The PDK used here is ASAP7 with modified .lib files: the timing, capacitance and power values were changed, while the .lef, .gds and wire RC files are unchanged. All results below are for the modified .lib, and differ from what the original PDK gives.

## config.mk

```make
export PLATFORM = asap7
export DESIGN_NAME = piso_serializer
export DESIGN_NICKNAME = d
export VERILOG_FILES = /design/src/rtl/piso_pkg.sv /design/src/rtl/piso_serializer_bit_counter.sv /design/src/rtl/piso_serializer.sv
export SDC_FILE = /design/constraint.sdc
export NUM_CORES = 1
export LEC_CHECK = 0
export ABC_AREA = 1
export BC_NLDM_LIB_FILES = /design/modified/asap7sc7p5t_AO_RVT_FF_nldm_211120.lib /design/modified/asap7sc7p5t_INVBUF_RVT_FF_nldm_220122.lib /design/modified/asap7sc7p5t_OA_RVT_FF_nldm_211120.lib /design/modified/asap7sc7p5t_SIMPLE_RVT_FF_nldm_211120.lib /design/modified/asap7sc7p5t_SEQ_RVT_FF_nldm_220123.lib
export BUFFER_PORTS_ARGS = -buffer_cell BUFx4_ASAP7_75t_R
export CAP_MARGIN = 40
export CORE_UTILIZATION = 25
export CORNER = BC
export CTS_BUF_LIST = BUFx16f_ASAP7_75t_R
export DETAILED_ROUTE_END_ITERATION = 7
export PLACE_DENSITY = 0.52
export SKIP_CTS_REPAIR_TIMING = 1
export SYNTH_ARGS = -nofsm -noshare
export SYNTH_HDL_FRONTEND = slang
export SYNTH_HIERARCHICAL = 1
export SYNTH_MINIMUM_KEEP_SIZE = 0
export SYNTH_SLANG_ARGS = --single-unit
```

## constraint.sdc

```tcl
# times in ps, capacitances in fF
create_clock -name clk -period 750 [get_ports clk]
set_input_delay 75 -clock clk [delete_from_list [all_inputs] [get_ports clk]]
set_output_delay 75 -clock clk [all_outputs]
set_load 1 [all_outputs]
```

## src/rtl/piso_pkg.sv

```systemverilog
// Shared types and helpers for the PISO serializer and its bit counter.
package piso_pkg;

   typedef enum logic {
      IDLE  = 1'b0,
      SHIFT = 1'b1
   } state_e;

   // Counter width for a modulus-w counter, never below one bit.
   function automatic int unsigned cnt_width(input int unsigned w);
      return (w <= 2) ? 1 : $clog2(w);
   endfunction

endpackage

```

## src/rtl/piso_serializer_bit_counter.sv

```systemverilog
// Modulus counter with synchronous active-low clear, enable and terminal count.
module bit_counter
   import piso_pkg::*;
#(
   parameter int unsigned MODULUS = 8,
   parameter int unsigned CW      = cnt_width(MODULUS)
) (
   input  logic clk_i,
   input  logic clr_n_i,
   input  logic en_i,
   output logic tc_o
);

   logic [CW-1:0] count_q;
   logic [CW-1:0] count_d;

   assign tc_o = (count_q == CW'(MODULUS - 1));

   always_comb begin
      count_d = count_q;
      if (en_i) begin
         count_d = tc_o ? '0 : count_q + CW'(1);
      end
   end

   always_ff @(posedge clk_i) begin
      if (!clr_n_i) begin
         count_q <= '0;
      end else begin
         count_q <= count_d;
      end
   end

endmodule

```

## src/rtl/piso_serializer.sv

```systemverilog
// Parallel-in serial-out converter with valid/ready load, shift enable,
// last-bit marker and gapless back-to-back words.
module piso_serializer
   import piso_pkg::*;
#(
   parameter int unsigned WIDTH     = 8,
   parameter bit          LSB_FIRST = 1'b1
) (
   input  logic             clk,
   input  logic             reset,
   input  logic [WIDTH-1:0] D,
   input  logic             load_valid,
   output logic             load_ready,
   input  logic             shift_en,
   output logic             serial_out,
   output logic             serial_valid,
   output logic             last,
   output logic             busy
);

   state_e           state_q;
   state_e           state_d;
   logic [WIDTH-1:0] shreg_q;
   logic [WIDTH-1:0] shreg_d;
   logic             beat;
   logic             accept;
   logic             tc;

   assign beat   = (state_q == SHIFT) && shift_en;
   assign accept = load_ready && load_valid;
   assign last   = tc && (state_q == SHIFT);

   // Clearing on accept restarts the count even when a new word follows the last beat.
   bit_counter #(
      .MODULUS (WIDTH)
   ) u_bit_counter (
      .clk_i   (clk),
      .clr_n_i (reset && !accept),
      .en_i    (beat),
      .tc_o    (tc)
   );

   always_ff @(posedge clk) begin
      if (!reset) begin
         state_q <= IDLE;
      end else begin
         state_q <= state_d;
      end
   end

   always_comb begin
      state_d = state_q;
      case (state_q)
         IDLE:  if (accept) state_d = SHIFT;
         SHIFT: if (beat && last && !load_valid) state_d = IDLE;
         default: state_d = IDLE;
      endcase
   end

   always_comb begin
      load_ready   = 1'b0;
      serial_valid = 1'b0;
      busy         = 1'b0;
      serial_out   = 1'b0;
      if (reset) begin
         load_ready = (state_q == IDLE) || (beat && last);
      end
      if (state_q == SHIFT) begin
         serial_valid = 1'b1;
         busy         = 1'b1;
         serial_out   = LSB_FIRST ? shreg_q[0] : shreg_q[WIDTH-1];
      end
   end

   always_comb begin
      shreg_d = shreg_q;
      if (accept) begin
         shreg_d = D;
      end else if (beat) begin
         shreg_d = LSB_FIRST ? (shreg_q >> 1) : (shreg_q << 1);
      end
   end

   always_ff @(posedge clk) begin
      if (!reset) begin
         shreg_q <= '0;
      end else begin
         shreg_q <= shreg_d;
      end
   end

endmodule

```

## asap7_excerpts/config.mk

```make
# Excerpt of asap7/config.mk
# A value set with ?= is a default, which the design's own settings replace.
export DONT_USE_CELLS          = *x1p*_ASAP7* *xp*_ASAP7*
export DONT_USE_CELLS          += SDF* ICG*
export IO_PLACER_H             ?= M4
export IO_PLACER_V             ?= M5
export PLACE_DENSITY ?= 0.60
export MIN_ROUTING_LAYER       ?= M2
export MIN_CLK_ROUTING_LAYER   ?= M4
export MAX_ROUTING_LAYER       ?= M7
```

## asap7_excerpts/tech.lef

```lef
# Excerpt of asap7/lef/asap7_tech_1x_201209.lef
LAYER M1
  TYPE ROUTING ;
  DIRECTION VERTICAL ;
  PITCH 0.036 ;
  WIDTH 0.018 ;
END M1
LAYER M2
  TYPE ROUTING ;
  DIRECTION HORIZONTAL ;
  WIDTH 0.018 ;
  PITCH 0.045 0.036 ;
END M2
LAYER M3
  TYPE ROUTING ;
  DIRECTION VERTICAL ;
  PITCH 0.036 ;
  WIDTH 0.018 ;
END M3
LAYER M4
  TYPE ROUTING ;
  DIRECTION HORIZONTAL ;
  PITCH 0.048 ;
  WIDTH 0.024 ;
END M4
LAYER M5
  TYPE ROUTING ;
  DIRECTION VERTICAL ;
  PITCH 0.048 ;
  WIDTH 0.024 ;
END M5
LAYER M6
  TYPE ROUTING ;
  DIRECTION HORIZONTAL ;
  PITCH 0.064 ;
  WIDTH 0.032 ;
END M6
LAYER M7
  TYPE ROUTING ;
  DIRECTION VERTICAL ;
  PITCH 0.064 ;
  WIDTH 0.032 ;
  TYPE ROUTING ;
  DIRECTION VERTICAL ;
END M7
# Excerpt of asap7/lef/asap7sc7p5t_28_R_1x_220121a.lef
SITE asap7sc7p5t
  CLASS CORE ;
  SIZE 0.054 BY 0.270 ;
END asap7sc7p5t
```

## asap7_excerpts/setRC.tcl

```tcl
# Excerpt of asap7/setRC.tcl
# Resistance in kohm and capacitance in fF, per um of wire. Final timing uses extracted values instead.
set_layer_rc -layer M2 -resistance 4.62311E-02 -capacitance 1.84542E-01
set_layer_rc -layer M3 -resistance 3.63251E-02 -capacitance 1.53955E-01
set_layer_rc -layer M4 -resistance 2.03083E-02 -capacitance 1.89434E-01
set_layer_rc -layer M5 -resistance 1.93005E-02 -capacitance 1.71593E-01
set_layer_rc -layer M6 -resistance 1.18619E-02 -capacitance 1.76146E-01
set_layer_rc -layer M7 -resistance 1.25311E-02 -capacitance 1.47030E-01
set_wire_rc -signal -resistance 3.23151E-02 -capacitance 1.73323E-01
set_wire_rc -clock -resistance 5.13971E-02 -capacitance 1.44549E-01
```

## asap7_excerpts/modified/cells.lib

```liberty
/* modified .lib: these are not the original PDK's values */
/* Excerpt of the modified library that the flow read. Cells: for some kinds of gate, the type with
   the most instances after synthesis. It also covers part of the worst setup path after synthesis.
   Some of that path's arcs have their delay table, with only the index points near the path's slews
   and loads. Of an arc's conditions, only those that set its delay on the path are kept. Further
   tables are examples, with their first few index points only. Units and nominal conditions, the
   same in each file, are given once. Everything else is left out. */
/* /design/modified/asap7sc7p5t_AO_RVT_FF_nldm_211120.lib (modified) */
library (asap7sc7p5t_AO_RVT_FF_nldm_211120) {
  delay_model : table_lookup;
  capacitive_load_unit (1,ff);
  leakage_power_unit : "1pW";
  time_unit : "1ps";
  voltage_unit : "1V";
  nom_voltage : 0.77;
  lu_table_template (delay_template_7x7_x1) {
    variable_1 : input_net_transition;
    variable_2 : total_output_net_capacitance;
  }
  power_lut_template (power_template_7x7_x1) {
    variable_1 : input_transition_time;
    variable_2 : total_output_net_capacitance;
  }
  cell (AOI21x1_ASAP7_75t_R) {
    area : 0.11664;
    leakage_power () {
      value : 118.765;
    }
    pin (Y) {
      direction : output;
      function : "(!A1 * !B) + (!A2 * !B)";
      timing () {
        related_pin : "A1";
        timing_sense : negative_unate;
        timing_type : combinational;
        cell_rise (delay_template_7x7_x1) {
          index_1 ("5, 10, 20");
          index_2 ("0.36, 0.72");
          values ( \
            "11.8766, 13.9387", \
            "13.7476, 16.04", \
            "16.3075, 18.9471" \
          );
        }
      }
      internal_power () {
        related_pin : "B";
        when : "(!A1 * !A2)";
        rise_power (power_template_7x7_x1) {
          index_1 ("5, 10");
          index_2 ("0.36, 0.72");
          values ( \
            "0.363776, 0.369132", \
            "0.357654, 0.360625" \
          );
        }
      }
    }
    pin (A1) {
      direction : input;
      capacitance : 1.21499;
      rise_capacitance : 1.19881;
      fall_capacitance : 1.21499;
    }
    pin (A2) {
      direction : input;
      capacitance : 1.06797;
      rise_capacitance : 1.06706;
      fall_capacitance : 1.06797;
    }
    pin (B) {
      direction : input;
      capacitance : 1.21679;
      rise_capacitance : 1.21679;
      fall_capacitance : 1.21435;
    }
  }
}
/* /design/modified/asap7sc7p5t_INVBUF_RVT_FF_nldm_220122.lib (modified) */
library (asap7sc7p5t_INVBUF_RVT_FF_nldm_211120) {
  lu_table_template (delay_template_7x7_x1) {
    variable_1 : input_net_transition;
    variable_2 : total_output_net_capacitance;
  }
  cell (BUFx2_ASAP7_75t_R) {
    area : 0.0729;
    leakage_power () {
      value : 99.1556;
    }
    pin (Y) {
      direction : output;
      function : "A";
      timing () {
        related_pin : "A";
        timing_sense : positive_unate;
        timing_type : combinational;
        cell_rise (delay_template_7x7_x1) {
          index_1 ("5, 10, 20");
          index_2 ("1.44, 2.88");
          values ( \
            "15.5279, 18.3264", \
            "17.3938, 20.1851", \
            "20.7003, 23.4742" \
          );
        }
      }
    }
    pin (A) {
      direction : input;
      capacitance : 0.461634;
      rise_capacitance : 0.461634;
      fall_capacitance : 0.461365;
    }
  }
  cell (INVx1_ASAP7_75t_R) {
    area : 0.04374;
    leakage_power () {
      value : 39.4656;
    }
    pin (Y) {
      direction : output;
      function : "!A";
      timing () {
        related_pin : "A";
        timing_sense : negative_unate;
        timing_type : combinational;
        cell_rise (delay_template_7x7_x1) {
          index_1 ("40, 80");
          index_2 ("0.72, 1.44, 2.88");
          values ( \
            "18.8796, 25.0795, 34.9483", \
            "25.3757, 33.888, 47.0434" \
          );
        }
      }
    }
    pin (A) {
      direction : input;
      capacitance : 0.560647;
      rise_capacitance : 0.560616;
      fall_capacitance : 0.560647;
    }
  }
}
/* /design/modified/asap7sc7p5t_OA_RVT_FF_nldm_211120.lib (modified) */
library (asap7sc7p5t_OA_RVT_FF_nldm_211120) {
  lu_table_template (delay_template_7x7_x1) {
    variable_1 : input_net_transition;
    variable_2 : total_output_net_capacitance;
  }
  cell (OA21x2_ASAP7_75t_R) {
    area : 0.10206;
    pin (Y) {
      direction : output;
      function : "(A1 * B) + (A2 * B)";
      timing () {
        related_pin : "B";
        timing_sense : positive_unate;
        timing_type : combinational;
        when : "(A1 * A2)";
        cell_fall (delay_template_7x7_x1) {
          index_1 ("10, 20, 40");
          index_2 ("1.44, 2.88");
          values ( \
            "22.3336, 25.5854", \
            "27.1645, 30.4752", \
            "34.3727, 37.8274" \
          );
        }
      }
    }
    pin (A1) {
      direction : input;
      capacitance : 0.729661;
      rise_capacitance : 0.719942;
      fall_capacitance : 0.729661;
    }
    pin (A2) {
      direction : input;
      capacitance : 0.765218;
      rise_capacitance : 0.765218;
      fall_capacitance : 0.765137;
    }
    pin (B) {
      direction : input;
      capacitance : 0.750859;
      rise_capacitance : 0.750859;
      fall_capacitance : 0.742517;
    }
  }
  cell (OAI21x1_ASAP7_75t_R) {
    area : 0.11664;
    leakage_power () {
      value : 159.34;
    }
    pin (Y) {
      direction : output;
      function : "(!A1 * !A2) + (!B)";
    }
    pin (A1) {
      direction : input;
      capacitance : 1.46227;
      rise_capacitance : 1.46227;
      fall_capacitance : 1.44541;
    }
    pin (A2) {
      direction : input;
      capacitance : 1.27313;
      rise_capacitance : 1.27158;
      fall_capacitance : 1.27313;
    }
    pin (B) {
      direction : input;
      capacitance : 1.62709;
      rise_capacitance : 1.62636;
      fall_capacitance : 1.62709;
    }
  }
}
/* /design/modified/asap7sc7p5t_SIMPLE_RVT_FF_nldm_211120.lib (modified) */
library (asap7sc7p5t_SIMPLE_RVT_FF_nldm_250407) {
  lu_table_template (delay_template_7x7) {
    variable_1 : input_net_transition;
    variable_2 : total_output_net_capacitance;
  }
  power_lut_template (power_template_7x7) {
    variable_1 : input_transition_time;
    variable_2 : total_output_net_capacitance;
  }
  cell (AND2x2_ASAP7_75t_R) {
    area : 0.08748;
    cell_leakage_power : 134.343;
    leakage_power () {
      value : 134.343;
    }
    pin (Y) {
      direction : output;
      function : "(A * B)";
      timing () {
        related_pin : "A";
        timing_sense : positive_unate;
        timing_type : combinational;
        cell_fall (delay_template_7x7) {
          index_1 ("5, 10, 20, 40, 80");
          index_2 ("1.44, 2.88, 5.76");
          values ( \
            "26.0285, 29.9994, 36.7493", \
            "29.022, 32.9931, 39.7512", \
            "34.8756, 38.8487, 45.6139", \
            "44.1436, 48.2919, 55.2045", \
            "57.2704, 61.7649, 68.9473" \
          );
        }
      }
    }
    pin (A) {
      direction : input;
      capacitance : 0.469387;
      rise_capacitance : 0.469387;
      fall_capacitance : 0.460016;
    }
    pin (B) {
      direction : input;
      capacitance : 0.478919;
      rise_capacitance : 0.478195;
      fall_capacitance : 0.478919;
    }
  }
  cell (NAND2x1_ASAP7_75t_R) {
    area : 0.08748;
    cell_leakage_power : 129.25;
    leakage_power () {
      value : 129.25;
    }
    pin (Y) {
      direction : output;
      function : "(!A) + (!B)";
      internal_power () {
        related_pin : "B";
        rise_power (power_template_7x7) {
          index_1 ("5, 10");
          index_2 ("0.72, 1.44, 2.88");
          values ( \
            "0.362589, 0.396427, 0.427388", \
            "0.330702, 0.36006, 0.394208" \
          );
        }
      }
    }
    pin (A) {
      direction : input;
      capacitance : 0.852394;
      rise_capacitance : 0.852394;
      fall_capacitance : 0.825795;
    }
    pin (B) {
      direction : input;
      capacitance : 0.853634;
      rise_capacitance : 0.852363;
      fall_capacitance : 0.853634;
    }
  }
  cell (NAND2x2_ASAP7_75t_R) {
    area : 0.1458;
    pin (Y) {
      direction : output;
      function : "(!A) + (!B)";
      timing () {
        related_pin : "B";
        timing_sense : negative_unate;
        timing_type : combinational;
        cell_rise (delay_template_7x7) {
          index_1 ("10, 20, 40");
          index_2 ("2.88, 5.76, 11.52");
          values ( \
            "17.2721, 24.1686, 37.561", \
            "22.2995, 29.959, 43.3956", \
            "29.4172, 39.4711, 55.2197" \
          );
        }
      }
    }
    pin (A) {
      direction : input;
      capacitance : 1.65828;
      rise_capacitance : 1.65828;
      fall_capacitance : 1.60859;
    }
    pin (B) {
      direction : input;
      capacitance : 1.75519;
      rise_capacitance : 1.75218;
      fall_capacitance : 1.75519;
    }
  }
  cell (NOR2x2_ASAP7_75t_R) {
    area : 0.1458;
    cell_leakage_power : 133.035;
    leakage_power () {
      value : 133.035;
    }
    pin (Y) {
      direction : output;
      function : "(!A * !B)";
      timing () {
        related_pin : "A";
        timing_sense : negative_unate;
        timing_type : combinational;
        cell_rise (delay_template_7x7) {
          index_1 ("5, 10");
          index_2 ("1.44, 2.88, 5.76");
          values ( \
            "13.6594, 17.5158, 25.0458", \
            "16.063, 20.0536, 27.6294" \
          );
        }
      }
    }
    pin (A) {
      direction : input;
      capacitance : 2.17156;
      rise_capacitance : 2.09994;
      fall_capacitance : 2.17156;
    }
    pin (B) {
      direction : input;
      capacitance : 2.29338;
      rise_capacitance : 2.29338;
      fall_capacitance : 2.28903;
    }
  }
}
/* /design/modified/asap7sc7p5t_SEQ_RVT_FF_nldm_220123.lib (modified) */
library (asap7sc7p5t_SEQ_RVT_FF_nldm_220123) {
  lu_table_template (delay_template_7x7) {
    variable_1 : input_net_transition;
    variable_2 : total_output_net_capacitance;
  }
  power_lut_template (passive_power_template_7x1) {
    variable_1 : input_transition_time;
  }
  cell (DFFHQNx1_ASAP7_75t_R) {
    area : 0.2916;
    leakage_power () {
      value : 183.852;
    }
    pin (QN) {
      direction : output;
      function : "IQN";
      timing () {
        related_pin : "CLK";
        timing_sense : non_unate;
        timing_type : rising_edge;
        cell_fall (delay_template_7x7) {
          index_1 ("5, 10");
          index_2 ("2.88, 5.76");
          values ( \
            "84.378, 102.364", \
            "87.4828, 105.467" \
          );
        }
      }
    }
    pin (CLK) {
      direction : input;
      capacitance : 0.51157;
      rise_capacitance : 0.5071;
      fall_capacitance : 0.51157;
      internal_power () {
        when : "(!D * !QN)";
        fall_power (passive_power_template_7x1) {
          index_1 ("5, 10, 20");
          values ( \
            "0.759136, 0.753008, 0.747554" \
          );
        }
      }
    }
    pin (D) {
      direction : input;
      capacitance : 0.608923;
      rise_capacitance : 0.608923;
      fall_capacitance : 0.606871;
    }
    ff (IQN,IQNN) {
      clocked_on : "CLK";
      next_state : "!D";
    }
  }
}
```

# results with the modified .lib
# == After elaboration in Yosys (flattened, before gate mapping) ==
# Index checks and enable logic that the tools add are counted.
# word_totals
ff_bits,12
input_bits,12
out_inout_bits,5
wordCells,25
# classes
n_addsub,1
eq_ne,1
mux,9
bitwise,1
n_reduce_logical,10
# ops
op,count
8-bit 2-to-1 mux,2
1-bit logical AND,6
1-bit 2-to-1 mux,5
"3-bit by 1-bit adder with 3-bit output, second input constant",1
"3-bit == test, second input constant",1
3-bit 2-to-1 mux,1
1-bit zero test,2
1-bit one-hot mux with 2 select lines,1
2-bit nonzero test,1
1-bit logical OR,1
1-bit NOT,1

# == Logic depth before layout (Yosys ltp) ==
# logic_depth
word_depth,8
ltp_mapped,8
mapped_depth_nobuf,8

# == Hierarchy ==
# Netlist, hierarchy kept.
# by_module_without_submodules
module,n_inst,cells_each,area_each_um2,seq_area_each_um2
piso_serializer,1,89,11.241,2.624
bit_counter,1,17,2.391,0.875

# == Least setup slack after synthesis ==
# OpenSTA, ideal clock, no wires.
# synth_timing
path_kind,register to register
startpoint,register u_bit_counter.count_q[2]
endpoint,register u_bit_counter.count_q[0]
setup_ps,21.9
arrival_ps,346.0
t_required_ps,728.1
setup_slack_ps,382.1
path_stages_with_launch,9
n_path_buf,0
synth_period_minus_slack_ps,367.9
path_cell_list,DFFHQNx1 INVx1 AND3x1 NAND2x2 NAND2x2 NAND3x2 AND2x2 OA21x2 AND2x2
# synth_via
elab_chain_cells,8
elab_cells_between_ends,9
classes_between,1 x eq/ne; 2 x mux; 6 x reduce/logical
# synth_rtl
item,line,text
start: declaration,piso_serializer_bit_counter.sv:14,logic [CW-1:0] count_q;
start signal: assignment,piso_serializer_bit_counter.sv:30,count_q <= count_d;
3-bit == test *,piso_serializer_bit_counter.sv:17,assign tc_o = (count_q == CW'(MODULUS - 1));
net tc,piso_serializer.sv:27,logic tc;
1-bit logical AND,piso_serializer.sv:31,assign last = tc && (state_q == SHIFT);
1-bit logical AND,piso_serializer.sv:66,load_ready = (state_q == IDLE) || (beat && last);
1-bit logical OR,piso_serializer.sv:66,
1-bit 2-to-1 mux,piso_serializer.sv:65,if (reset) begin
1-bit logical AND,piso_serializer.sv:30,assign accept = load_ready && load_valid;
1-bit zero test,piso_serializer.sv:38,".clr_n_i (reset && !accept),"
1-bit logical AND,piso_serializer.sv:38,
# The timed path passes the listed nets; every way through them passes the cells marked *.
# A chain may end at the register's enable or synchronous reset.

# == Worst setup path after layout ==
# layout_timing
startpoint,register u_bit_counter.count_q[2]
endpoint,output port load_ready
# layout_via
elab_chain_cells,5
# layout_rtl
item,line,text
3-bit == test,piso_serializer_bit_counter.sv:17,
net tc,piso_serializer.sv:27,
1-bit logical AND,piso_serializer.sv:31,
1-bit logical AND,piso_serializer.sv:66,
1-bit logical OR,piso_serializer.sv:66,
1-bit 2-to-1 mux,piso_serializer.sv:65,
end: declaration,piso_serializer.sv:13,"output logic load_ready,"
# The timed path passes the listed nets, and every way through them passes these cells.

# == Use of the excerpt's cells after synthesis ==
# synth_cells_by_type
cell_type,count,area_um2
NAND2x1,16,1.400
INVx1,16,0.700
DFFHQNx1,12,3.499
AOI21x1,10,1.166
OAI21x1,8,0.933
NAND2x2,5,0.729
AND2x2,3,0.262
BUFx2,2,0.146
NOR2x2,1,0.146
OA21x2,1,0.102
other types (14),32,4.549
all cells,106,13.632

# == Cell delays on the worst setup path before layout ==
# OpenSTA, ideal clock, no wires.
# synth_path_start
path_kind,register to register
launch_clk_at_ps,0.0
# synth_path_arcs
cell_type,arc,edge_in_out,in_slew_ps,fanout,load_fF,cell_delay_ps
DFFHQNx1,CLK->QN,rise->fall,0.0,3,3.61,85.9
INVx1,A->Y,fall->rise,57.2,1,0.54,19.9
AND3x1,A->Y,rise->rise,24.2,2,2.14,44.6
NAND2x2,A->Y,rise->fall,30.9,2,2.82,17.9
NAND2x2,B->Y,fall->rise,21.6,3,5.10,28.9
NAND3x2,A->Y,rise->fall,41.6,10,10.52,41.5
AND2x2,A->Y,fall->fall,60.9,3,2.90,55.4
OA21x2,B->Y,fall->fall,21.8,1,0.46,25.6
AND2x2,A->Y,fall->fall,9.4,1,0.61,26.4
# synth_capture
arrival_ps,346.0
t_required_ps,728.1
setup_slack_ps,382.1

# results with the modified .lib
==> flow_summary.toml <==
[outcome]
run_status = "completed"

[critical_path]
critical_path_required_ps = 675
cp-start-kind = "flip-flop"
end_kind = "output port"
arrival_ps = 328
r2r_setup_slack_ps = 380
critical_path.max_fanout = 8
crit_type = "flip-flop to output port"

[power]
intPower_uw = 85.3
worst_ir_drop_vdd_v = 0.00224
p_per_area_nw_per_um2 = 6150
p_seq_share_pct = 26.2
switching_share_pct = 19.6
combPwrFrac_pct = 17.1
leakage_uw = 0.0154
p_clk_share_pct = 56.7
p_switching_uw = 20.8

[layout]
final_cell_mix = "INVx1 (16), NAND2x1 (16), BUFx4 (16)"
fin_util_pct = 32.2
nets = 134
final_cells = 175
fillers = 245
multi_input_area_sq_um = 8.15
antenna_cells = 0
area_delta_synth_final_pct = 26.5
regArea_sq_um = 3.50
final_layout_size_suffix_gt1_share_pct = 34.7

[timing]
rsz0062_at_grt = "false"
tightestPinTransition_ps = 132
fin_tns_setup_ps = 0
setup_viol = 0
fin_hold_ws_ps = 75.4
timing.final.crit_share_pct = 53.8
min_period_ps = 403
clock_skew_ps = 0.855
slew_headroom_pct = 58.8
timing.final.ws_setup_ps = 347
drv_slew = 0
hold_viol = 0
fmaxAchievable_mhz = 2480

[synthesis]
yosysSeqAreaShare_pct = 25.7
synth_cells = 106
yosys_warnings = 33
yosys.cell_types.count = 24
mappedNetlistArea_sq_um = 13.6
ys_seq_elements = 12
synth_area_leaders = "DFFHQNx1 (26%), NAND3x1 (18%), NAND2x1 (10%)"
synth_fp_nets = 118
postSynthAreaPerCell_sq_um = 0.129
synth_top_area_share_pct = 25.7
yosysTopAreaCell = "DFFHQNx1"

[hold_path]
min-delay-path-class = "primary input to flip-flop"

[global_route]
first_global_vias = 818
grt_pass1_wl_um = 372
overflow = 0
grt.total_usage_pct = 3.38
grt_max_degree = 12

[routing]
post_drt_wl_per_cell_um = 1.19
drtPass1Iterations = 2
drc = 0
vias_per_cell = 4.70
drt-initial-drc-count = 8
drtAntennaViolNets = 0
drt-total-wl_um = 208
vias = 823

[clock_tree]
cts_root_buf = "BUFx16f"
insertion_delay_ps = 32
cts.sinks = 12
clockBufferDepth = 2
numCtsBuffers = 3
cts_tree = "done"
clk_pin_slew_worst_paths_ps = 8
htreeDepth = 1

[flow_run]
max_cap_violations = 0

[placed_design]
place.detailed.hpwl_um = 159
gp_congestion = 0.484
io_buffers = 16
place_ws_ps = 370
placedCellCount = 171

[floorplanning]
fp-row-count = 27
die_area_sq_um = 88.1
start_util_pct = 25.5
die_w_um = 9.38
die_y_um = 9.38
core-area_sq_um = 53.5
io_pins = 17
power groups by stage:
stage               logic [uW]  registers [uW]  clock network, uW
CTS                       18.3            27.8               60.6
floorplan                 14.9            28.3                  0
finish                    18.1            27.8               60.2
global route              19.0            27.8               61.3
global placement          18.2            28.4                  0
detailed placement        18.3            28.4                  0
state kept, by name (all words and copies together), names as in the netlist:
signal and cells:
state_q 1, u_bit_counter/count_q 3, shreg_q 8
cell usage after synthesis, drive strengths merged:
master  count
DFFHQN     12
INV        24
AOI21      10
BUF         5
NOR2        2
NAND3      17
AND2        4
OA21        1
NAND2      21
OAI21       8
AND3        2
metrics by stage:
step                area (sq um)  power (uW)
finish                      17.2         106
global route                17.2         108
CTS                         17.2         107
detailed placement          16.2        46.7
global placement            16.2        46.6
floorplan                   13.6        43.2
cell type report:
cell class	instances	area share, %
clock buffer	3	5.58
clock inverter	1	0.338
inverter	24	7.95
multi-input combinational	65	47.3
sequential	12	20.3
tap	54	9.13
timing repair buffer	16	9.47
kinds of logic (layout without fill, tap and decap cells):
group	Yosys count	after routing	synth area share, %
simple gates	46	46	43.6
flops	12	12	25.7
compound gates	19	19	16.1
buf+inv	29	44	14.5
final timing paths:
path                                          startpoint                       end  cells after the start
worst min-delay path                                D[7]                shreg_q[7]                      3
worst max register to register  u_bit_counter/count_q[2]  u_bit_counter/count_q[0]                      8
worst min register to register  u_bit_counter/count_q[1]  u_bit_counter/count_q[1]                      2
worst max-delay path            u_bit_counter/count_q[2]                load_ready                      5
layer usage:
layer,global-route usage [%],wire length (um),up-vias
M7,0,0,-
M6,0,0,0
M5,0.730,4,0
M4,2.28,19,5
M3,5.49,87,33
M2,8.14,96,431
M1,-,-,354
worst max-delay path, cell delays in order, from the launching register on:
cell and delay (ps):
DFFHQNx1 92, INVx1 21, AND3x1 45, NAND2x2 18, AOI21x1 70, BUFx4 47
Note: power is estimated with default switching activity, not from simulation.
